This design was run with modified .lib files in place of the original ASAP7 PDK's. Gate delays, capacitances and power were changed (see the excerpt below), so these are not the results of the original ASAP7. The PDK's .lef, .gds and wire RC files are unchanged.

**src/rtl/i2c_reg_slave.sv**
```systemverilog
// rtl/i2c_reg_slave.sv - I2C slave exposing a byte register file with pointer, bursts and write strobe
// Optional build macro I2C_AUTO_INC_EN: pointer advances after each written or ACKed read byte.
module i2c_reg_slave #(
    parameter logic [6:0] I2C_ADDRESS      = 7'h20,
    parameter int         NOF_DATA_WORDS   = 4,
    parameter int         NOF_ADDRESS_BITS = 2
) (
    input  logic                          clk_i,
    input  logic                          reset_n_i,
    input  logic                          scl_i,
    input  logic                          sda_i,
    output logic                          sda_o,
    output logic [NOF_DATA_WORDS*8-1:0]   data_o,
    output logic                          wr_strobe_o,
    output logic [NOF_ADDRESS_BITS-1:0]   wr_addr_o,
    output logic                          busy_o
);

`ifdef I2C_AUTO_INC_EN
    localparam logic AUTO_INC = 1'b1;
`else
    localparam logic AUTO_INC = 1'b0;
`endif

    localparam logic [NOF_ADDRESS_BITS:0]   NOF_W    = (NOF_ADDRESS_BITS+1)'(NOF_DATA_WORDS);
    localparam logic [NOF_ADDRESS_BITS-1:0] LAST_IDX = NOF_ADDRESS_BITS'(NOF_DATA_WORDS-1);

    typedef enum logic [3:0] {
        S_IDLE, S_ADDR, S_ADDR_ACK, S_PTR, S_PTR_ACK,
        S_WDATA, S_WDATA_ACK, S_RDATA, S_RDATA_ACK, S_WAIT
    } state_t;

    // [0] metastability flop, [1] synchronised value, [2] previous synchronised value
    logic [2:0] scl_sync_q, sda_sync_q;

    state_t                      state_q, state_d;
    logic [3:0]                  cnt_q, cnt_d;
    logic [7:0]                  rx_q, rx_d;
    logic [7:0]                  tx_q, tx_d;
    logic [NOF_ADDRESS_BITS-1:0] ptr_q, ptr_d;
    logic                        ack_q, ack_d;
    logic                        sda_q, sda_d;
    logic [7:0]                  regs_q [NOF_DATA_WORDS];
    logic [7:0]                  regs_d [NOF_DATA_WORDS];
    logic                        strobe_q, strobe_d;
    logic [NOF_ADDRESS_BITS-1:0] waddr_q, waddr_d;
    logic                        busy_q, busy_d;

    logic                        scl_rise, scl_fall, start_det, stop_det, sda_s;
    logic                        in_range;
    logic [7:0]                  rx_byte, rd_byte;
    logic [NOF_ADDRESS_BITS-1:0] ptr_inc;

    assign sda_s     = sda_sync_q[1];
    assign scl_rise  =  scl_sync_q[1] & ~scl_sync_q[2];
    assign scl_fall  = ~scl_sync_q[1] &  scl_sync_q[2];
    assign start_det =  scl_sync_q[1] &  scl_sync_q[2] & ~sda_sync_q[1] &  sda_sync_q[2];
    assign stop_det  =  scl_sync_q[1] &  scl_sync_q[2] &  sda_sync_q[1] & ~sda_sync_q[2];

    assign in_range = {1'b0, ptr_q} < NOF_W;
    assign rx_byte  = {rx_q[6:0], sda_s};
    assign rd_byte  = in_range ? regs_q[ptr_q] : 8'h00;
    assign ptr_inc  = (ptr_q >= LAST_IDX) ? '0 : ptr_q + NOF_ADDRESS_BITS'(1);

    always_comb begin
        state_d  = state_q;
        cnt_d    = cnt_q;
        rx_d     = rx_q;
        tx_d     = tx_q;
        ptr_d    = ptr_q;
        ack_d    = ack_q;
        sda_d    = sda_q;
        regs_d   = regs_q;
        strobe_d = 1'b0;
        waddr_d  = waddr_q;
        busy_d   = busy_q;

        if (stop_det) begin
            state_d = S_IDLE;
            cnt_d   = 4'd0;
            sda_d   = 1'b1;
            busy_d  = 1'b0;
        end else if (start_det) begin
            state_d = S_ADDR;
            cnt_d   = 4'd0;
            sda_d   = 1'b1;
            busy_d  = 1'b1;
        end else begin
            case (state_q)
                S_ADDR, S_PTR, S_WDATA: begin
                    if (scl_rise) begin
                        rx_d  = rx_byte;
                        cnt_d = cnt_q + 4'd1;
                        // Pointer and register updates happen on the 8th SCL rise
                        if (cnt_q == 4'd7 && state_q == S_PTR) begin
                            ptr_d = rx_byte[NOF_ADDRESS_BITS-1:0];
                        end else if (cnt_q == 4'd7 && state_q == S_WDATA) begin
                            if (in_range) begin
                                regs_d[ptr_q] = rx_byte;
                                strobe_d      = 1'b1;
                                waddr_d       = ptr_q;
                            end
                            if (AUTO_INC) ptr_d = ptr_inc;
                        end
                    end else if (scl_fall && cnt_q == 4'd8) begin
                        cnt_d = 4'd0;
                        sda_d = 1'b0;
                        case (state_q)
                            S_ADDR: begin
                                if (rx_q[7:1] == I2C_ADDRESS) begin
                                    state_d = S_ADDR_ACK;
                                end else begin
                                    state_d = S_WAIT;
                                    sda_d   = 1'b1;
                                end
                            end
                            S_PTR:   state_d = S_PTR_ACK;
                            default: state_d = S_WDATA_ACK;
                        endcase
                    end
                end
                S_ADDR_ACK: begin
                    if (scl_fall) begin
                        cnt_d = 4'd0;
                        if (rx_q[0]) begin
                            state_d = S_RDATA;
                            sda_d   = rd_byte[7];
                            tx_d    = {rd_byte[6:0], 1'b0};
                        end else begin
                            state_d = S_PTR;
                            sda_d   = 1'b1;
                        end
                    end
                end
                S_PTR_ACK, S_WDATA_ACK: begin
                    if (scl_fall) begin
                        state_d = S_WDATA;
                        cnt_d   = 4'd0;
                        sda_d   = 1'b1;
                    end
                end
                S_RDATA: begin
                    if (scl_rise) begin
                        cnt_d = cnt_q + 4'd1;
                    end else if (scl_fall) begin
                        if (cnt_q == 4'd8) begin
                            state_d = S_RDATA_ACK;
                            cnt_d   = 4'd0;
                            sda_d   = 1'b1;
                        end else begin
                            sda_d = tx_q[7];
                            tx_d  = {tx_q[6:0], 1'b0};
                        end
                    end
                end
                S_RDATA_ACK: begin
                    if (scl_rise) begin
                        ack_d = sda_s;
                        if (!sda_s && AUTO_INC) ptr_d = ptr_inc;
                    end else if (scl_fall) begin
                        cnt_d = 4'd0;
                        if (!ack_q) begin
                            state_d = S_RDATA;
                            sda_d   = rd_byte[7];
                            tx_d    = {rd_byte[6:0], 1'b0};
                        end else begin
                            state_d = S_WAIT;
                            sda_d   = 1'b1;
                        end
                    end
                end
                default: ;
            endcase
        end
    end

    // Synchronisers reset to the idle-bus level so release of reset creates no edges
    always_ff @(posedge clk_i or negedge reset_n_i) begin
        if (!reset_n_i) begin
            scl_sync_q <= '1;
            sda_sync_q <= '1;
            state_q    <= S_IDLE;
            cnt_q      <= 4'd0;
            rx_q       <= 8'h00;
            tx_q       <= 8'h00;
            ptr_q      <= '0;
            ack_q      <= 1'b1;
            sda_q      <= 1'b1;
            for (int i = 0; i < NOF_DATA_WORDS; i++) regs_q[i] <= 8'h00;
            strobe_q   <= 1'b0;
            waddr_q    <= '0;
            busy_q     <= 1'b0;
        end else begin
            scl_sync_q <= {scl_sync_q[1:0], scl_i};
            sda_sync_q <= {sda_sync_q[1:0], sda_i};
            state_q    <= state_d;
            cnt_q      <= cnt_d;
            rx_q       <= rx_d;
            tx_q       <= tx_d;
            ptr_q      <= ptr_d;
            ack_q      <= ack_d;
            sda_q      <= sda_d;
            regs_q     <= regs_d;
            strobe_q   <= strobe_d;
            waddr_q    <= waddr_d;
            busy_q     <= busy_d;
        end
    end

    for (genvar k = 0; k < NOF_DATA_WORDS; k++) begin : g_img
        assign data_o[8*k +: 8] = regs_q[k];
    end

    assign sda_o       = sda_q;
    assign wr_strobe_o = strobe_q;
    assign wr_addr_o   = waddr_q;
    assign busy_o      = busy_q;

endmodule

```
**config.mk**
```make
export PLATFORM = asap7
export DESIGN_NAME = i2c_reg_slave
export DESIGN_NICKNAME = d
export VERILOG_FILES = /design/src/rtl/i2c_reg_slave.sv
export SDC_FILE = /design/constraint.sdc
export NUM_CORES = 1
export LEC_CHECK = 0
export BUFFER_PORTS_ARGS = -buffer_cell BUFx2_ASAP7_75t_R
export CAP_MARGIN = 20
export CORE_AREA = 1.5 1.5 13 9.8
export CORNER = WC
export DETAILED_ROUTE_END_ITERATION = 8
export DIE_AREA = 0 0 14.5 11.3
export PLACE_DENSITY = 0.83
export REMOVE_ABC_BUFFERS = 1
export SYNTH_ARGS = -nofsm -noshare
export SYNTH_HDL_FRONTEND = slang
export SYNTH_SLANG_ARGS = --single-unit
export WC_NLDM_LIB_FILES = /design/modified/asap7sc7p5t_AO_RVT_SS_nldm_211120.lib /design/modified/asap7sc7p5t_INVBUF_RVT_SS_nldm_220122.lib /design/modified/asap7sc7p5t_OA_RVT_SS_nldm_211120.lib /design/modified/asap7sc7p5t_SIMPLE_RVT_SS_nldm_211120.lib /design/modified/asap7sc7p5t_SEQ_RVT_SS_nldm_220123.lib
```
**constraint.sdc**
```tcl
# times in ps, capacitances in fF
create_clock -name clk_i -period 1138 [get_ports clk_i]
set_input_delay 56.9 -clock clk_i [delete_from_list [all_inputs] [get_ports clk_i]]
set_output_delay 56.9 -clock clk_i [all_outputs]
set_load 0.5 [all_outputs]
```
**asap7_excerpts/config.mk**
```make
# Excerpt of asap7/config.mk
# The design's config.mk overrides what is set with ?=.
export DONT_USE_CELLS          = *x1p*_ASAP7* *xp*_ASAP7*
export DONT_USE_CELLS          += SDF* ICG*
export IO_PLACER_H             ?= M4
export IO_PLACER_V             ?= M5
export MIN_ROUTING_LAYER       ?= M2
export MIN_CLK_ROUTING_LAYER   ?= M4
export MAX_ROUTING_LAYER       ?= M7
```
**asap7_excerpts/tech.lef**
```lef
# Excerpt of asap7/lef/asap7_tech_1x_201209.lef
LAYER M2
  TYPE ROUTING ;
  DIRECTION HORIZONTAL ;
  WIDTH 0.018 ;
  PITCH 0.045 0.036 ;
END M2
LAYER M3
  TYPE ROUTING ;
  DIRECTION VERTICAL ;
  PITCH 0.036 ;
  WIDTH 0.018 ;
END M3
LAYER M4
  TYPE ROUTING ;
  DIRECTION HORIZONTAL ;
  PITCH 0.048 ;
  WIDTH 0.024 ;
END M4
LAYER M5
  TYPE ROUTING ;
  DIRECTION VERTICAL ;
  PITCH 0.048 ;
  WIDTH 0.024 ;
END M5
LAYER M6
  TYPE ROUTING ;
  DIRECTION HORIZONTAL ;
  PITCH 0.064 ;
  WIDTH 0.032 ;
END M6
LAYER M7
  TYPE ROUTING ;
  DIRECTION VERTICAL ;
  PITCH 0.064 ;
  WIDTH 0.032 ;
  TYPE ROUTING ;
  DIRECTION VERTICAL ;
END M7
# Excerpt of asap7/lef/asap7sc7p5t_28_R_1x_220121a.lef
SITE asap7sc7p5t
  CLASS CORE ;
  SIZE 0.054 BY 0.270 ;
END asap7sc7p5t
```
**asap7_excerpts/setRC.tcl**
```tcl
# Excerpt of asap7/setRC.tcl
# kohm/um and fF/um, for estimates until the routed wires are extracted.
set_layer_rc -layer M2 -resistance 4.62311E-02 -capacitance 1.84542E-01
set_layer_rc -layer M3 -resistance 3.63251E-02 -capacitance 1.53955E-01
set_layer_rc -layer M4 -resistance 2.03083E-02 -capacitance 1.89434E-01
set_layer_rc -layer M5 -resistance 1.93005E-02 -capacitance 1.71593E-01
set_layer_rc -layer M6 -resistance 1.18619E-02 -capacitance 1.76146E-01
set_layer_rc -layer M7 -resistance 1.25311E-02 -capacitance 1.47030E-01
set_wire_rc -signal -resistance 3.23151E-02 -capacitance 1.73323E-01
set_wire_rc -clock -resistance 5.13971E-02 -capacitance 1.44549E-01
```
**asap7_excerpts/modified/cells.lib**
```liberty
/* Modified .lib (not the original ASAP7 values) */
/* An excerpt, not the whole library; the values are the modified ones that the flow read. Cells:
   for some kinds of gate, the type with the most instances after synthesis (run 1). Some cells of
   the worst setup path after synthesis (run 1) are included. Delay tables are given for some arcs
   of that path, cut to the rows and columns near its slews and loads. The other tables are samples,
   cut to their first index points. Units and nominal conditions, the same in each file, are given
   once. Everything else is left out. */
/* /design/modified/asap7sc7p5t_AO_RVT_SS_nldm_211120.lib (modified) */
library (asap7sc7p5t_AO_RVT_SS_nldm_211120) {
  delay_model : table_lookup;
  capacitive_load_unit (1,ff);
  leakage_power_unit : "1pW";
  time_unit : "1ps";
  voltage_unit : "1V";
  nom_voltage : 0.63;
  lu_table_template (delay_template_7x7_x1) {
    variable_1 : input_net_transition;
    variable_2 : total_output_net_capacitance;
  }
  cell (AO21x1_ASAP7_75t_R) {
    area : 0.08748;
    leakage_power () {
      value : 1787.04;
    }
    pin (Y) {
      direction : output;
      function : "(A1 * A2) + (B)";
      timing () {
        related_pin : "A1";
        timing_sense : positive_unate;
        timing_type : combinational;
        cell_rise (delay_template_7x7_x1) {
          index_1 ("5, 10, 20");
          index_2 ("0.72, 1.44");
          values ( \
            "21.0961, 25.5853", \
            "22.1757, 26.6675", \
            "24.2637, 28.7262" \
          );
        }
      }
    }
    pin (A1) {
      direction : input;
      capacitance : 0.540231;
      rise_capacitance : 0.540231;
      fall_capacitance : 0.532413;
    }
    pin (A2) {
      direction : input;
      capacitance : 0.554665;
      rise_capacitance : 0.554415;
      fall_capacitance : 0.554665;
    }
    pin (B) {
      direction : input;
      capacitance : 0.555598;
      rise_capacitance : 0.551608;
      fall_capacitance : 0.555598;
    }
  }
}
/* /design/modified/asap7sc7p5t_INVBUF_RVT_SS_nldm_220122.lib (modified) */
library (asap7sc7p5t_INVBUF_RVT_SS_nldm_211120) {
  lu_table_template (delay_template_7x7_x1) {
    variable_1 : input_net_transition;
    variable_2 : total_output_net_capacitance;
  }
  cell (BUFx2_ASAP7_75t_R) {
    area : 0.0729;
    leakage_power () {
      value : 1546.44;
    }
    pin (Y) {
      direction : output;
      function : "A";
    }
    pin (A) {
      direction : input;
      capacitance : 0.572345;
      rise_capacitance : 0.572345;
      fall_capacitance : 0.572204;
    }
  }
  cell (BUFx6f_ASAP7_75t_R) {
    area : 0.1458;
    pin (Y) {
      direction : output;
      function : "A";
      timing () {
        related_pin : "A";
        timing_sense : positive_unate;
        timing_type : combinational;
        cell_rise (delay_template_7x7_x1) {
          index_1 ("40, 80, 160");
          index_2 ("2.88, 5.76, 11.52");
          values ( \
            "51.3065, 57.1662, 67.7788", \
            "65.8822, 72.0473, 82.8106", \
            "86.4313, 93.0985, 104.188" \
          );
        }
      }
    }
    pin (A) {
      direction : input;
      capacitance : 1.26474;
      rise_capacitance : 1.26474;
      fall_capacitance : 1.26336;
    }
  }
  cell (INVx1_ASAP7_75t_R) {
    area : 0.04374;
    leakage_power () {
      value : 1124.38;
    }
    pin (Y) {
      direction : output;
      function : "!A";
      timing () {
        related_pin : "A";
        timing_sense : negative_unate;
        timing_type : combinational;
        cell_rise (delay_template_7x7_x1) {
          index_1 ("5, 10, 20");
          index_2 ("0.72, 1.44, 2.88");
          values ( \
            "11.3271, 16.6706, 27.2217", \
            "13.3443, 18.7246, 29.2879", \
            "17.3394, 22.8328, 33.4198" \
          );
        }
      }
    }
    pin (A) {
      direction : input;
      capacitance : 0.758183;
      rise_capacitance : 0.758183;
      fall_capacitance : 0.757327;
    }
  }
}
/* /design/modified/asap7sc7p5t_OA_RVT_SS_nldm_211120.lib (modified) */
library (asap7sc7p5t_OA_RVT_SS_nldm_211120) {
  lu_table_template (delay_template_7x7_x1) {
    variable_1 : input_net_transition;
    variable_2 : total_output_net_capacitance;
  }
  power_lut_template (power_template_7x7_x1) {
    variable_1 : input_transition_time;
    variable_2 : total_output_net_capacitance;
  }
  cell (OA21x2_ASAP7_75t_R) {
    area : 0.10206;
    leakage_power () {
      value : 3918.22;
    }
    pin (Y) {
      direction : output;
      function : "(A1 * B) + (A2 * B)";
      timing () {
        related_pin : "A2";
        timing_sense : positive_unate;
        timing_type : combinational;
        cell_rise (delay_template_7x7_x1) {
          index_1 ("40, 80");
          index_2 ("1.44, 2.88");
          values ( \
            "47.2634, 53.8997", \
            "58.5922, 65.3473" \
          );
        }
      }
      internal_power () {
        related_pin : "B";
        when : "(!A1 * A2)";
        rise_power (power_template_7x7_x1) {
          index_1 ("5, 10");
          index_2 ("1.44, 2.88");
          values ( \
            "0.159679, 0.166693", \
            "0.157444, 0.164212" \
          );
        }
      }
    }
    pin (A1) {
      direction : input;
      capacitance : 0.713077;
      rise_capacitance : 0.70658;
      fall_capacitance : 0.713077;
    }
    pin (A2) {
      direction : input;
      capacitance : 0.754664;
      rise_capacitance : 0.754664;
      fall_capacitance : 0.753582;
    }
    pin (B) {
      direction : input;
      capacitance : 0.738935;
      rise_capacitance : 0.738935;
      fall_capacitance : 0.73051;
    }
  }
}
/* /design/modified/asap7sc7p5t_SIMPLE_RVT_SS_nldm_211120.lib (modified) */
library (asap7sc7p5t_SIMPLE_RVT_SS_nldm_211120) {
  lu_table_template (delay_template_7x7_x1) {
    variable_1 : input_net_transition;
    variable_2 : total_output_net_capacitance;
  }
  power_lut_template (power_template_7x7_x1) {
    variable_1 : input_transition_time;
    variable_2 : total_output_net_capacitance;
  }
  cell (AND2x2_ASAP7_75t_R) {
    area : 0.08748;
    leakage_power () {
      value : 3116.67;
    }
    pin (Y) {
      direction : output;
      function : "(A * B)";
    }
    pin (A) {
      direction : input;
      capacitance : 0.58622;
      rise_capacitance : 0.58622;
      fall_capacitance : 0.572672;
    }
    pin (B) {
      direction : input;
      capacitance : 0.642408;
      rise_capacitance : 0.641753;
      fall_capacitance : 0.642408;
    }
  }
  cell (AND5x2_ASAP7_75t_R) {
    area : 0.2916;
    pin (Y) {
      direction : output;
      function : "(A * B * C * D * E)";
      timing () {
        related_pin : "C";
        timing_sense : positive_unate;
        timing_type : combinational;
        cell_rise (delay_template_7x7_x1) {
          index_1 ("80, 160");
          index_2 ("5.76, 11.52, 23.04");
          values ( \
            "85.7995, 106.334, 143.977", \
            "97.0596, 118.065, 156.194" \
          );
        }
      }
    }
    pin (A) {
      direction : input;
      capacitance : 1.21937;
      rise_capacitance : 1.21598;
      fall_capacitance : 1.21937;
    }
    pin (B) {
      direction : input;
      capacitance : 1.15948;
      rise_capacitance : 1.15948;
      fall_capacitance : 1.11904;
    }
    pin (C) {
      direction : input;
      capacitance : 1.19513;
      rise_capacitance : 1.19513;
      fall_capacitance : 1.15385;
    }
    pin (D) {
      direction : input;
      capacitance : 1.1554;
      rise_capacitance : 1.1554;
      fall_capacitance : 1.10454;
    }
    pin (E) {
      direction : input;
      capacitance : 1.13717;
      rise_capacitance : 1.13717;
      fall_capacitance : 1.08756;
    }
  }
  cell (MAJx2_ASAP7_75t_R) {
    area : 0.13122;
    leakage_power () {
      value : 2798.28;
    }
    pin (Y) {
      direction : output;
      function : "(A * B) + (A * C) + (B * C)";
      timing () {
        related_pin : "A";
        timing_sense : positive_unate;
        timing_type : combinational;
        cell_rise (delay_template_7x7_x1) {
          index_1 ("5, 10");
          index_2 ("1.44, 2.88, 5.76");
          values ( \
            "29.8074, 35.3435, 44.9305", \
            "31.2413, 36.762, 46.3606" \
          );
        }
      }
    }
    pin (A) {
      direction : input;
      capacitance : 0.672615;
      rise_capacitance : 0.672269;
      fall_capacitance : 0.672615;
    }
    pin (B) {
      direction : input;
      capacitance : 1.26594;
      rise_capacitance : 1.25577;
      fall_capacitance : 1.26594;
    }
    pin (C) {
      direction : input;
      capacitance : 1.06797;
      rise_capacitance : 1.06797;
      fall_capacitance : 1.06591;
    }
  }
  cell (NAND2x1_ASAP7_75t_R) {
    area : 0.08748;
    leakage_power () {
      value : 1101.49;
    }
    pin (Y) {
      direction : output;
      function : "(!A) + (!B)";
      timing () {
        related_pin : "A";
        timing_sense : negative_unate;
        timing_type : combinational;
        cell_rise (delay_template_7x7_x1) {
          index_1 ("5, 10, 20");
          index_2 ("0.72, 1.44");
          values ( \
            "16.6058, 21.8713", \
            "18.4298, 23.7405", \
            "22.3544, 27.6329" \
          );
        }
      }
      internal_power () {
        related_pin : "B";
        rise_power (power_template_7x7_x1) {
          index_1 ("5, 10, 20");
          index_2 ("0.72, 1.44, 2.88");
          values ( \
            "0.187349, 0.193209, 0.197472", \
            "0.179655, 0.186992, 0.192074", \
            "0.17368, 0.177638, 0.185047" \
          );
        }
      }
    }
    pin (A) {
      direction : input;
      capacitance : 0.952646;
      rise_capacitance : 0.952646;
      fall_capacitance : 0.919193;
    }
    pin (B) {
      direction : input;
      capacitance : 0.952177;
      rise_capacitance : 0.952083;
      fall_capacitance : 0.952177;
    }
  }
  cell (NOR2x1_ASAP7_75t_R) {
    area : 0.08748;
    leakage_power () {
      value : 1893.54;
    }
    pin (Y) {
      direction : output;
      function : "(!A * !B)";
    }
    pin (A) {
      direction : input;
      capacitance : 1.18466;
      rise_capacitance : 1.1505;
      fall_capacitance : 1.18466;
    }
    pin (B) {
      direction : input;
      capacitance : 1.20412;
      rise_capacitance : 1.20412;
      fall_capacitance : 1.20195;
    }
  }
  cell (NOR2x2_ASAP7_75t_R) {
    area : 0.1458;
    pin (Y) {
      direction : output;
      function : "(!A * !B)";
      timing () {
        related_pin : "B";
        timing_sense : negative_unate;
        timing_type : combinational;
        cell_rise (delay_template_7x7_x1) {
          index_1 ("40, 80");
          index_2 ("5.76, 11.52, 23.04");
          values ( \
            "57.2031, 85.7332, 142.149", \
            "73.4686, 105.388, 162.056" \
          );
        }
      }
    }
    pin (A) {
      direction : input;
      capacitance : 2.28076;
      rise_capacitance : 2.21576;
      fall_capacitance : 2.28076;
    }
    pin (B) {
      direction : input;
      capacitance : 2.4283;
      rise_capacitance : 2.4283;
      fall_capacitance : 2.42512;
    }
  }
  cell (OR3x1_ASAP7_75t_R) {
    area : 0.08748;
    pin (Y) {
      direction : output;
      function : "(A) + (B) + (C)";
      timing () {
        related_pin : "A";
        timing_sense : positive_unate;
        timing_type : combinational;
        cell_fall (delay_template_7x7_x1) {
          index_1 ("40, 80, 160");
          index_2 ("1.44, 2.88, 5.76");
          values ( \
            "85.1899, 99.3601, 123.708", \
            "100.701, 115.192, 139.803", \
            "121.209, 136.109, 161.366" \
          );
        }
      }
    }
    pin (A) {
      direction : input;
      capacitance : 0.67549;
      rise_capacitance : 0.67549;
      fall_capacitance : 0.67458;
    }
    pin (B) {
      direction : input;
      capacitance : 0.628411;
      rise_capacitance : 0.6203;
      fall_capacitance : 0.628411;
    }
    pin (C) {
      direction : input;
      capacitance : 0.629052;
      rise_capacitance : 0.618063;
      fall_capacitance : 0.629052;
    }
  }
  cell (OR5x1_ASAP7_75t_R) {
    area : 0.11664;
    leakage_power () {
      value : 829.311;
    }
    pin (Y) {
      direction : output;
      function : "(A) + (B) + (C) + (D) + (E)";
    }
    pin (A) {
      direction : input;
      capacitance : 0.594161;
      rise_capacitance : 0.594161;
      fall_capacitance : 0.5916;
    }
    pin (B) {
      direction : input;
      capacitance : 0.534729;
      rise_capacitance : 0.527059;
      fall_capacitance : 0.534729;
    }
    pin (C) {
      direction : input;
      capacitance : 0.532829;
      rise_capacitance : 0.522843;
      fall_capacitance : 0.532829;
    }
    pin (D) {
      direction : input;
      capacitance : 0.534403;
      rise_capacitance : 0.522642;
      fall_capacitance : 0.534403;
    }
    pin (E) {
      direction : input;
      capacitance : 0.580154;
      rise_capacitance : 0.567176;
      fall_capacitance : 0.580154;
    }
  }
  cell (TIEHIx1_ASAP7_75t_R) {
    area : 0.04374;
    leakage_power () {
      value : 1.88463;
    }
    pin (H) {
      direction : output;
      function : "1";
    }
  }
  cell (XNOR2x1_ASAP7_75t_R) {
    area : 0.17496;
    leakage_power () {
      value : 3456.58;
    }
    pin (Y) {
      direction : output;
      function : "(A * B) + (!A * !B)";
      timing () {
        related_pin : "A";
        timing_sense : positive_unate;
        timing_type : combinational;
        when : "B";
        cell_rise (delay_template_7x7_x1) {
          index_1 ("5, 10");
          index_2 ("0.72, 1.44");
          values ( \
            "34.8225, 39.0183", \
            "36.5926, 40.6911" \
          );
        }
      }
    }
    pin (A) {
      direction : input;
      capacitance : 2.00606;
      rise_capacitance : 1.98886;
      fall_capacitance : 2.00606;
    }
    pin (B) {
      direction : input;
      capacitance : 2.01876;
      rise_capacitance : 2.01047;
      fall_capacitance : 2.01876;
    }
  }
}
/* /design/modified/asap7sc7p5t_SEQ_RVT_SS_nldm_220123.lib (modified) */
library (asap7sc7p5t_SEQ_RVT_SS_nldm_220123) {
  lu_table_template (delay_template_7x7) {
    variable_1 : input_net_transition;
    variable_2 : total_output_net_capacitance;
  }
  power_lut_template (passive_power_template_7x1) {
    variable_1 : input_transition_time;
  }
  cell (DFFASRHQNx1_ASAP7_75t_R) {
    area : 0.37908;
    leakage_power () {
      value : 4484.92;
    }
    pin (QN) {
      direction : output;
      function : "IQN";
      timing () {
        related_pin : "CLK";
        timing_sense : non_unate;
        timing_type : rising_edge;
        cell_fall (delay_template_7x7) {
          index_1 ("5, 10, 20");
          index_2 ("2.88, 5.76, 11.52");
          values ( \
            "91.4267, 109.511, 138.257", \
            "93.06, 111.132, 139.909", \
            "96.301, 114.381, 143.141" \
          );
        }
      }
    }
    pin (CLK) {
      direction : input;
      capacitance : 0.442662;
      rise_capacitance : 0.442662;
      fall_capacitance : 0.442064;
      internal_power () {
        when : "(!D * !RESETN * !SETN * !QN)";
        rise_power (passive_power_template_7x1) {
          index_1 ("5, 10, 20");
          values ( \
            "0.295053, 0.292867, 0.289406" \
          );
        }
      }
    }
    pin (D) {
      direction : input;
      capacitance : 0.538367;
      rise_capacitance : 0.538367;
      fall_capacitance : 0.532127;
    }
    pin (RESETN) {
      direction : input;
      capacitance : 0.718106;
      rise_capacitance : 0.718106;
      fall_capacitance : 0.715087;
    }
    pin (SETN) {
      direction : input;
      capacitance : 1.04694;
      rise_capacitance : 1.04694;
      fall_capacitance : 1.04642;
    }
    ff (IQN,IQNN) {
      clear : "!SETN";
      clocked_on : "CLK";
      next_state : "!D";
      preset : "!RESETN";
    }
  }
}
```
The following results are with the modified .lib, not the original.
# The excerpt's cells in the synthesized netlist (run 1)
[synth_cell_usage]
columns = ["lib_cell", "n", "area_um2"]
rows = [
  ["DFFASRHQNx1", 69, 26.157],
  ["NAND2x1", 54, 4.724],
  ["INVx1", 53, 2.318],
  ["OA21x2", 47, 4.797],
  ["AO21x1", 15, 1.312],
  ["AND2x2", 13, 1.137],
  ["BUFx2", 12, 0.875],
  ["BUFx6f", 8, 1.166],
  ["OR5x1", 8, 0.933],
  ["NOR2x1", 8, 0.700],
  ["OR3x1", 6, 0.525],
  ["AND5x2", 4, 1.166],
  ["XNOR2x1", 1, 0.175],
  ["NOR2x2", 1, 0.146],
  ["MAJx2", 1, 0.131],
  ["TIEHIx1", 1, 0.044],
  ["types not in the excerpt (25)", 95, 11.839],
  ["all cells", 396, 58.145],
]

# Slew, load and delay along the worst setup path after synthesis (run 1)
# OpenSTA, ideal clock, no wires.
[synth_path_start]
path_type = "reg-to-reg"
launch_clk_at_ps = 0.0
[synth_arcs]
columns = ["lib_cell", "pins", "edge_in_out", "input_transition_ps", "load_fF", "arc_delay_ps", "out_arrival_ps"]
rows = [
  ["DFFASRHQNx1", "CLK -> QN", "rise -> fall", 0.0, 4.91, 102.6, 102.6],
  ["OR3x1", "A -> Y", "fall -> fall", 69.6, 2.88, 111.1, 213.7],
  ["NOR2x2", "B -> Y", "fall -> rise", 64.4, 6.95, 73.4, 287.1],
  ["AND5x2", "C -> Y", "rise -> rise", 101.6, 6.98, 93.2, 380.3],
  ["BUFx6f", "A -> Y", "rise -> rise", 64.1, 7.94, 70.2, 450.5],
  ["OA21x2", "A2 -> Y", "rise -> rise", 41.5, 0.54, 43.5, 494.1],
]
[synth_capture]
t_arrival_ps = 494.1
required_ps = 1107.4
setup_slack_ps = 613.4

The following results are with the modified .lib, not the original.
==> metrics, run 1 <==
outcome=finished clean; DP Area=63.0 um^2; vias in the first global route=3,576; DRC errors left=0; Synth area leaders=DFFASRHQNx1 (45%), OA21x2 (8.2%), NAND2x1 (8.1%), INVx1 (4.0%), OA211x2 (2.8%); layout cell share with drive strength beyond 1=31.9%; setup TNS=0 ps; #FFs+latches synth=69; Clock Skew=10.4 ps; Yosys Warn Count=1; Area Overhead vs Synth=12.3%; area share of the largest cell type after synthesis=45.0%; logic gate share of total power=34.7%; ys async rst share=100%; Worst Setup End Kind=flip-flop; Flop pwr share=42.6%; clock share of power=22.7%; Power Density=3230 nW/um^2; Max Slew Vio Count=0; CP startpoint kind=flip-flop; mapped cell area=58.1 um^2; fin crit period=680 ps; H-tree depth=3; leading area contributor after synthesis=DFFASRHQNx1; post-detail-place hpwl=815 um; die width=14.5 um; Worst-Margin Slew=247 ps; RD Place Congestion=0.550; CTS tree=built; critical path arrival=803 ps; reg-to-reg slack, setup=458 ps; Worst Path Required=1261 ps; CTS Buf Count=9; Max Fclk=1470 MHz; Max Fanout on Critical Path=20; dominant synthesized flop cell=DFFASRHQNx1; initial core utilization=62.7%; diode count=0; crit share post-route=59.7%; Critical R2R Launch=ptr_q[1]; post-route cell area=65.3 um^2; Seq/Total Area, Yosys=45.0%; Fin. Hold Viols=0; maximum vdd drop=1.12 mV; DR iter-0 viols=80; first-pass GRT wire length=1.78 mm; Post-Synthesis Cells=396; clock root buffer=BUFx4; Sink Count=69; Avg Synthesized Cell Area=0.147 um^2; GRT Total Usage=8.50%; die footprint=164 um^2; top-level I/O count=41; switch share=35.4%; final antenna-violating net count=0; Core Util, Final=70.4%; 1st-pass router iterations=4; die span in y=11.3 um; Core ar.=92.7 um^2; Setup-failing EPs final=0; Yosys cell types=41; Switch Pwr=0.0000748 W; reg2reg path depth=5; Reg clk slew, reported paths=57 ps; # rows=30; Hold Crit Class=primary input to async pin; Fillers=499; Post-Route WL=1.13 mm; total design power=0.000211 W; largest net degree at the start of global routing=54; RSZ-0062 raised after global routing=false; Int Pwr=0.000135 W; deepest clock path buffer count=2; worst-skew pair later-pin latency=157 ps; total gr overflow=0; post-CTS resize count=0; Hold Buf Count CTS=7; path type of the worst setup path=flip-flop to flip-flop; relative slew slack=22.7%; IO buf count=40; leakage=848 nW; DR vias=4,047; max_cap viols=0; post-CTS setup buffers=0; mean number of vias per cell=7.21; WL/cell=2.01 um; Worst R2R End=tx_q[3]; NumNets Final=500; WHS=1.92 ps
-- cell usage in the layout (no fill, tap or decap), drive strengths merged --
cell,synthesis,layout
INV,57,61
OA31,1,1
AND4,5,5
MAJ,1,1
OR2,3,3
AND5,5,5
AO21,15,15
OA21,47,47
OR3,6,6
NOR3,1,1
AO32,2,2
BUF,28,61
OR5,8,8
NAND3,4,4
XNOR2,1,1
AND2,13,13
AO221,4,4
DFFASRHQN,69,69
AO22,1,1
OA211,14,14
AND3,11,11
OR4,5,5
AOI211,8,8
AO31,3,3
TIEHI,1,69
NOR2,9,9
OAI21,8,8
NAND2,54,54
AOI21,11,11
XOR2,1,1
-- routing by layer --
layer | wire [um] | up-vias | part of all wire (%) | global-route usage, %
M7 | 0 | - | 0 | 0
M6 | 0 | 0 | 0 | 0
M5 | 18 | 0 | 1.6 | 1.66
M4 | 150 | 23 | 13 | 3.11
M3 | 532 | 316 | 47 | 16.0
M2 | 423 | 2240 | 38 | 20.8
M1 | - | 1468 | - | -
-- worst max path at each step --
| stage | end | cells past startpoint | start | slack (ps) |
|---|---|---|---|---|
| after floorplan | sda_o | 5 | ptr_q[1] | 559 |
| after global placement | tx_q[4] | 5 | ptr_q[1] | 489 |
| after detailed placement | tx_q[3] | 5 | ptr_q[1] | 471 |
| after CTS | tx_q[3] | 5 | ptr_q[1] | 463 |
| after global routing | tx_q[3] | 5 | ptr_q[1] | 437 |
| final | tx_q[3] | 5 | ptr_q[1] | 458 |
-- state kept, by name, summed over array words and instances, names as in the netlist --
name and flops:
busy_o 1, state_q 4, wr_addr_o 2, sda_sync_q 3, wr_strobe_o 1, cnt_q 4, ptr_q 2, rx_q 8
sda_o 1, data_o 32, ack_q 1, tx_q 7, scl_sync_q 3
-- logic make-up (layout without fill, tap and decap cells) --
kind of cell / Yosys count / count (layout) / share of synthesized area (%)
buffers and inverters: 85 / 122 / 9.48
other: 1 / 69 / 0.0752
AND/OR/NAND/NOR: 124 / 124 / 21.9
XOR/XNOR: 2 / 2 / 0.577
adder cells (fa/ha/maj): 1 / 1 / 0.226
AO/OA/AOI/OAI: 114 / 114 / 22.7
flip-flops: 69 / 69 / 45.0
-- area by class of cell --
type                            instances  area (um^2)  area share [%]
Clock buffer                           12         1.50            2.30
Clock inverter                          4        0.277           0.424
Inverter                               57         2.57            3.93
Multi-Input combinational cell        241         26.4            40.5
Sequential cell                        69         26.2            40.0
Tap cell                               60         1.75            2.68
Tie cell                               69         3.02            4.62
Timing Repair Buffer                   49         3.62            5.54
-- power groups by stage --
stage | clock (W) | sequential, W | combinational, W
2_1_floorplan | 0 | 0.0000888 | 0.0000641
3_3_place_gp | 0 | 0.0000914 | 0.0000711
3_5_place_dp | 0 | 0.0000915 | 0.0000722
4_1_cts | 0.0000480 | 0.0000897 | 0.0000728
5_1_grt | 0.0000498 | 0.0000909 | 0.0000757
6_report | 0.0000478 | 0.0000900 | 0.0000732
-- per-stage QoR --
| step | setup WS (ps) | std cells |
|---|---|---|
| 4_1_cts | 463 | 561 |
| 2_1_floorplan | 559 | 436 |
| 3_5_place_dp | 471 | 538 |
| 3_3_place_gp | 489 | 538 |
| 5_1_grt | 437 | 561 |
| 6_report | 458 | 561 |
-- worst max-delay path: stages, from the launching register on --
cell and delay, ps:
DFFASRHQNx1 173, BUFx2 196, OA211x2 91, AOI211x1 17, OR5x1 139, OAI21x1 24
-- synth_stat cells (all sizes together) (3+ instances only) --
cell type	count
AO221	4
AO31	3
BUF	28
AOI211	8
OAI21	8
OR2	3
NAND3	4
AOI21	11
AND5	5
NOR2	9
AO21	15
OR5	8
AND3	11
OA211	14
AND4	5
OR4	5
NAND2	54
OR3	6
OA21	47
DFFASRHQN	69
AND2	13
INV	57
(Power assumes the default switching activity.)
==> run 2: changes to the inputs <==
ABC_AREA = 1   (was not set)
CORE_AREA = 1.5 1.5 13.9 10.4   (was 1.5 1.5 13 9.8)
DIE_AREA = 0 0 15.4 11.9   (was 0 0 14.5 11.3)
PLACE_DENSITY = 0.74   (was 0.83)
clock period = 573 ps   (was 1138 ps; I/O delays follow)
The following results are with the modified .lib, not the original.
==> run 2 against run 1 <==
  * Critical path depth is 1 higher
  * Sequential share of layout area is 0.27 points lower
  * Combinational power grew to 2.9 times the previous value
  * Global-route usage is 0.50 points lower
  * Core utilization is 8.9 points lower
  * Critical endpoint is now data_o[13]
==> metrics, run 2 <==
outcome=finished clean; CP startpoint kind=flip-flop; largest family of logic cells by synthesized area=compound AO/OA/AOI/OAI gates; Place WS=77.2 ps (-394 ps); switch share=36.3% (+0.91 points); CP max stage delay=124 ps (-72 ps); sequential cell area=26.2 um^2 (unchanged); DP Area=62.7 um^2 (-0.46%); largest net degree at the start of global routing=41 (-24%); hold wc startpoint=scl_i; Post-Route WL=1.16 mm (+3.5%); Avg Synthesized Cell Area=0.139 um^2 (-5.2%); RD Place Congestion=0.607 (+10%); IO buf count=40 (unchanged); ys async rst share=100% (unchanged); Worst-Margin Slew=287 ps (+39.4 ps); Area Overhead vs Synth=16.6%; Int Pwr=0.000307 W (+130%); layout cell share with drive strength beyond 1=24.1% (-7.9 points); clock root buffer=BUFx4; Worst Setup End Kind=flip-flop; H-tree depth=3 (unchanged); vias in the first global route=3,601 (+0.70%); Hold EP=scl_sync_q[0]; Sink Count=69 (unchanged); maximum vdd drop=2.77 mV (+150%); Hold Crit Class=primary input to flip-flop; first-pass GRT wire length=1.86 mm (+4.9%); Yosys Warn Count=1 (unchanged); DRC errors left=0 (unchanged); fin crit period=512 ps (-168 ps); max reg flops=32 (unchanged); Setup-failing EPs final=0 (unchanged); # rows=32 (+6.7%); area share of the largest cell type after synthesis=46.4% (+1.4 points); hold path depth=4; simple-gate share of the synthesized area=18.8% (-3.1 points); critical path arrival=637 ps (-166 ps); Fin. Hold Viols=0 (unchanged); Seq/Total Area, Yosys=46.4% (+1.4 points); CTS Buf Count=9 (unchanged); max_cap viols=0 (unchanged); initial core utilization=52.8% (-9.9 points); deepest clock path buffer count=2 (unchanged); relative slew slack=10.4% (-12 points); adder-cell share of the synthesized area=0% (-0.23 points); most common cell after layout, fill and taps aside=INVx1; total gr overflow=0 (unchanged); Post-Synthesis Cells=405 (+2.3%); mean number of vias per cell=6.82 (-5.5%); Critical R2R Launch=state_q[0]; logic gate share of total power=43.2% (+8.5 points); critical path's slowest cell=DFFASRHQNx1; dominant synthesized flop cell=DFFASRHQNx1; post-route cell area=65.8 um^2 (+0.67%); Power Density=7340 nW/um^2 (+130%); Flop pwr share=33.9% (-8.7 points); leakage=815 nW (-3.9%); Compound-Gate Fraction of Synth Area=25.0% (+2.3 points); Yosys cell types=35 (-15%); die span in y=11.9 um (+5.3%); NumNets Final=531 (+6.2%); Reg clk slew, reported paths=54 ps (-2 ps); Worst Path Required=698 ps (-563 ps); Multi-input gate area=24.7 um^2 (-6.5%); mapped cell area=56.4 um^2 (-3.0%); crit share post-route=89.3% (+30 points); 1st-pass router iterations=4 (unchanged); DR vias=4,065 (+0.44%); leading area contributor after synthesis=DFFASRHQNx1; reg-to-reg slack, setup=61 ps (-397 ps); commonest cells in the netlist=INVx1 (70), DFFASRHQNx1 (69), AO21x1 (51), AOI21x1 (35), AND2x2 (29); clock share of power=22.9% (+0.2 points); count leader, synth=INVx1; Clock Skew=10.6 ps (+0.155 ps); die footprint=183 um^2 (+12%); final antenna-violating net count=0 (unchanged); WL/cell=1.95 um (-2.6%); final worst slack=61.4 ps (-397 ps); RSZ-0062 raised after global routing=false; Max Fanout on Critical Path=20 (unchanged); DR iter-0 viols=151 (+89%); reg2reg path depth=6 (+1); die width=15.4 um (+6.2%); Max Fclk=1950 MHz (+33%); #FFs+latches synth=69 (unchanged); XOR/XNOR Fraction of Synth Area=0% (-0.58 points); Switch Pwr=0.000176 W (+130%); top-level I/O count=41 (unchanged); CTS tree=built; commonest non-fill, non-tap cells in the layout=INVx1 (70), DFFASRHQNx1 (69), TIEHIx1 (69); Fillers=564 (+13%); path type of the worst setup path=flip-flop to flip-flop; Max Slew Vio Count=0 (unchanged); setup TNS=0 ps (unchanged); Top cell by count, worst path=AND2x2; GRT Total Usage=8.00% (-0.50 points); total design power=0.000483 W (+130%); worst-skew pair later-pin latency=157 ps (about the same); diode count=0 (unchanged); Worst R2R End=data_o[13]; Critical Path, Cell by Cell=INVx5 > AND2x2 > AND4x2 > AND2x2 > NAND2x1 > OAI21x1; post-detail-place hpwl=872 um (+7.0%); Synth area leaders=DFFASRHQNx1 (46%), AO21x1 (7.9%), AOI21x1 (7.2%), INVx1 (5.4%), AND2x2 (4.5%); Core ar.=107 um^2 (+15%)
==> run 2: changes by cell type in the layout (fill, tap and decap cells not counted), moves of 6 or more <==
cell	previous run	this run
AO21x1	15	51
INVx1	53	70
NAND2x1	54	23
AOI211x1	8	2
NOR2x1	8	25
AND3x1	10	24
OA211x2	14	0
AO22x1	1	10
OA21x2	47	8
AND2x2	13	29
OR5x1	8	0
AOI21x1	11	35
==> run 2: worst max path at each step <==
stage	from	end	slack, ps	cells past startpoint
global placement	state_q[0]	data_o[29]	85	6
floorplan	state_q[0]	tx_q[1]	80	7
CTS	state_q[0]	data_o[29]	67	6
finish	state_q[0]	data_o[13]	61	6
global route	state_q[0]	data_o[13]	47	6
detailed placement	cnt_q[0]	data_o[29]	77	5
==> run 2: cell families after synthesis <==
family / count (synthesis)
buf+inv: 90
simple gates: 115
flops: 69
other cells: 1
compound gates: 130
==> run 2: power by group through the flow <==
stage | logic, W | registers, W | clock network (W)
final | 0.000209 | 0.000164 | 0.000110
after global routing | 0.000218 | 0.000165 | 0.000115
after CTS | 0.000208 | 0.000164 | 0.000111
after detailed placement | 0.000206 | 0.000168 | 0
after global placement | 0.000204 | 0.000167 | 0
after floorplan | 0.000183 | 0.000165 | 0
==> run 2: area by class of cell <==
type	instances	share of cell area [%]
Clock buffer	13	2.90
Clock inverter	3	0.310
Inverter	77	5.48
Multi-Input combinational cell	245	37.6
Sequential cell	69	39.8
Tap cell	64	2.84
Tie cell	69	4.59
Timing Repair Buffer	56	6.52
==> run 2: critical path, delay by kind of cell (launching register included) <==
kind                   cells  cell delay (ps)
AND/OR/NAND/NOR            4              280
buffers and inverters      1               37
flip-flops                 1              124
AO/OA/AOI/OAI              1               35
==> run 2: layer usage <==
metal  GRT usage (%)  wire length, um  vias up
M1                 -                -     1497
M2              20.3              457     2202
M3              14.4              515      324
M4              2.78              166       40
M5              1.61               23        2
M6                 0                0        0
M7                 0                0        -
==> run 2: repair_timing <==
action | 4_1_cts | 5_1_grt
hold buffers | 11 | 0
endpoints found under the hold margin | 47 | 0
setup buffers | 0 | 0
endpoints found under the setup margin | 0 | 0
==> run 2: metrics by stage <==
stage               cells  hold slack [ps]  util (%)
finish                596             16.4      61.5
global route          596             6.27      61.5
CTS                   596             11.7      61.5
detailed placement    569             52.0      58.7
global placement      569             51.8      58.7
floorplan             460            -9.05         -
==> run 3: changes to the inputs <==
CORE_AREA = 1.5 1.5 12.9 9.7   (was 1.5 1.5 13.9 10.4)
DIE_AREA = 0 0 14.4 11.2   (was 0 0 15.4 11.9)
PLACE_DENSITY = 0.82   (was 0.74)
clock period = 600 ps   (was 573 ps; I/O delays follow)
The following results are with the modified .lib, not the original.
==> run 3 against run 2 <==
  * Die area is 12% lower
  * Non-clock buffer count decreased by 2
  * Worst hold slack improved by 2.2 ps
  * Critical path type unchanged
  * Largest cell class unchanged
  * Largest power group unchanged
==> metrics, run 3 (synthesis results as in run 2) <==
outcome=finished clean; vias in the first global route=3,642 (+1.1%); 1st-pass router iterations=4 (unchanged); top-level I/O count=41 (unchanged); diode count=0 (unchanged); final antenna-violating net count=0 (unchanged); Power Density=6910 nW/um^2 (-5.9%); Critical R2R Launch=state_q[0]; Hold EP=sda_sync_q[0]; Reg clk slew, reported paths=53 ps (about the same); DR vias=4,113 (+1.2%); Sink Count=69 (unchanged); die width=14.4 um (-6.5%); total gr overflow=0 (unchanged); worst-skew pair later-pin latency=157 ps (about the same); Core ar.=88.8 um^2 (-17%); NumNets Final=529 (-0.38%); CTS tree=built; # rows=29 (-9.4%); maximum vdd drop=2.03 mV (-27%); Worst Path Required=732 ps (+34 ps); H-tree depth=3 (unchanged); M2 wire length=426 um (-6.8%); routed wl M3=534 um (+3.7%); initial core utilization=63.5% (+11 points); largest net degree at the start of global routing=43 (+4.9%); most common cell after layout, fill and taps aside=INVx1; Hold Crit Class=primary input to flip-flop; Worst R2R End=tx_q[1]; Clock Skew=10.4 ps (-0.150 ps); Max Fclk=1860 MHz (-4.8%); RD Place Congestion=0.617 (+1.6%); M4 Wirelength=181 um (+9.0%); reg-to-reg slack, setup=63 ps (about the same); deepest clock path buffer count=2 (unchanged); RSZ-0062 raised after global routing=false; Post-Route WL=1.16 mm (unchanged); Max Slew Vio Count=0 (unchanged); die span in y=11.2 um (-5.9%); max reg flops=32 (unchanged); path type of the worst setup path=flip-flop to flip-flop; commonest non-fill, non-tap cells in the layout=INVx1 (70), DFFASRHQNx1 (69), TIEHIx1 (69); GRT Total Usage=9.13% (+1.1 points); Worst Setup End Kind=flip-flop; WL/cell=1.98 um (+1.4%); post-route cell area=65.2 um^2 (-0.91%); critical path arrival=670 ps (+33 ps); critical path launch point=state_q[0]; setup TNS=0 ps (unchanged); layout cell share with drive strength beyond 1=23.8% (-0.29 points); crit share post-route=89.5% (+0.26 points); Area Overhead vs Synth=15.5%; Max Fanout on Critical Path=10 (-50%); fin crit period=537 ps (+25.7 ps); Fin. Hold Viols=0 (unchanged); CTS Buf Count=9 (unchanged); mean number of vias per cell=6.99 (+2.6%); max_cap viols=0 (unchanged); hold wc startpoint=sda_i; Setup-failing EPs final=0 (unchanged); clock root buffer=BUFx4; DR iter-0 viols=96 (-36%); DRC errors left=0 (unchanged); post-detail-place hpwl=896 um (+2.7%); relative slew slack=12.8% (+2.3 points); die footprint=161 um^2 (-12%); top layer in use=M5; Core Util, Final=73.4% (+12 points); IO buf count=40 (unchanged); CP startpoint kind=flip-flop; leakage=807 nW (-1.0%); first-pass GRT wire length=1.86 mm (-0.32%); Worst-Margin Slew=279 ps (-7.46 ps); hold path depth=4 (unchanged); DP Area=62.5 um^2 (-0.35%); reg2reg path depth=7 (+1); WHS=18.6 ps (+2.17 ps)
==> run 3: cell types whose count changed in the layout (fill, tap and decap cells not counted) <==
cell / change
INVx3: -1
BUFx5: -1
INVx2: +2
BUFx8: -2
==> run 3: routing by layer <==
metal / track usage (%) / vias to the layer above
M3: 16.4 / 332
M7: 0 / -
M1: - / 1493
M2: 23.3 / 2251
M4: 3.15 / 37
M5: 2.00 / 0
M6: 0 / 0
==> run 3: worst max path at each step <==
| stage | endpoint | slack [ps] | cells after the start |
|---|---|---|---|
| 2_1_floorplan | tx_q[1] | 107 | 7 |
| 3_3_place_gp | tx_q[1] | 91 | 7 |
| 3_5_place_dp | tx_q[1] | 76 | 7 |
| 4_1_cts | tx_q[1] | 65 | 7 |
| 5_1_grt | tx_q[1] | 44 | 7 |
| 6_report | tx_q[1] | 63 | 7 |
==> run 3: metrics by stage <==
step / std cells / power [W] / worst slack [ps]
after floorplan: 460 / 0.000333 / 107
after global placement: 563 / 0.000353 / 90.7
after detailed placement: 563 / 0.000356 / 75.8
after CTS: 588 / 0.000450 / 64.8
after global routing: 588 / 0.000464 / 43.8
final: 588 / 0.000450 / 62.8
==> run 3: critical path: stages, from the launching register on <==
cell	delay, ps
DFFASRHQNx1	123
INVx5	38
NAND2x2	31
NOR2x2	78
INVx6	49
OAI21x1	97
AND2x4	64
AO21x2	30
==> run 3: what timing repair did <==
action	in CTS	in global routing
setup buffers	0	0
hold endpoints to repair	44	0
setup endpoints to repair	0	0
hold buffers	9	0
==> run 3: where the power goes <==
group	total, W	internal [W]	switching (W)
registers	0.000156	0.000137	0.0000194
clock network	0.0000949	0.0000558	0.0000390
logic	0.000199	0.0000898	0.000109
==> run 3: area by class of cell <==
| class | instances | area [um^2] |
|---|---|---|
| clock buffer | 12 | 1.63 |
| clock inverter | 4 | 0.248 |
| fill | 478 | 23.6 |
| inverter | 77 | 3.60 |
| multi-input combinational | 245 | 24.7 |
| sequential | 69 | 26.2 |
| tap | 58 | 1.69 |
| tie | 69 | 3.02 |
| timing repair buffer | 54 | 4.10 |
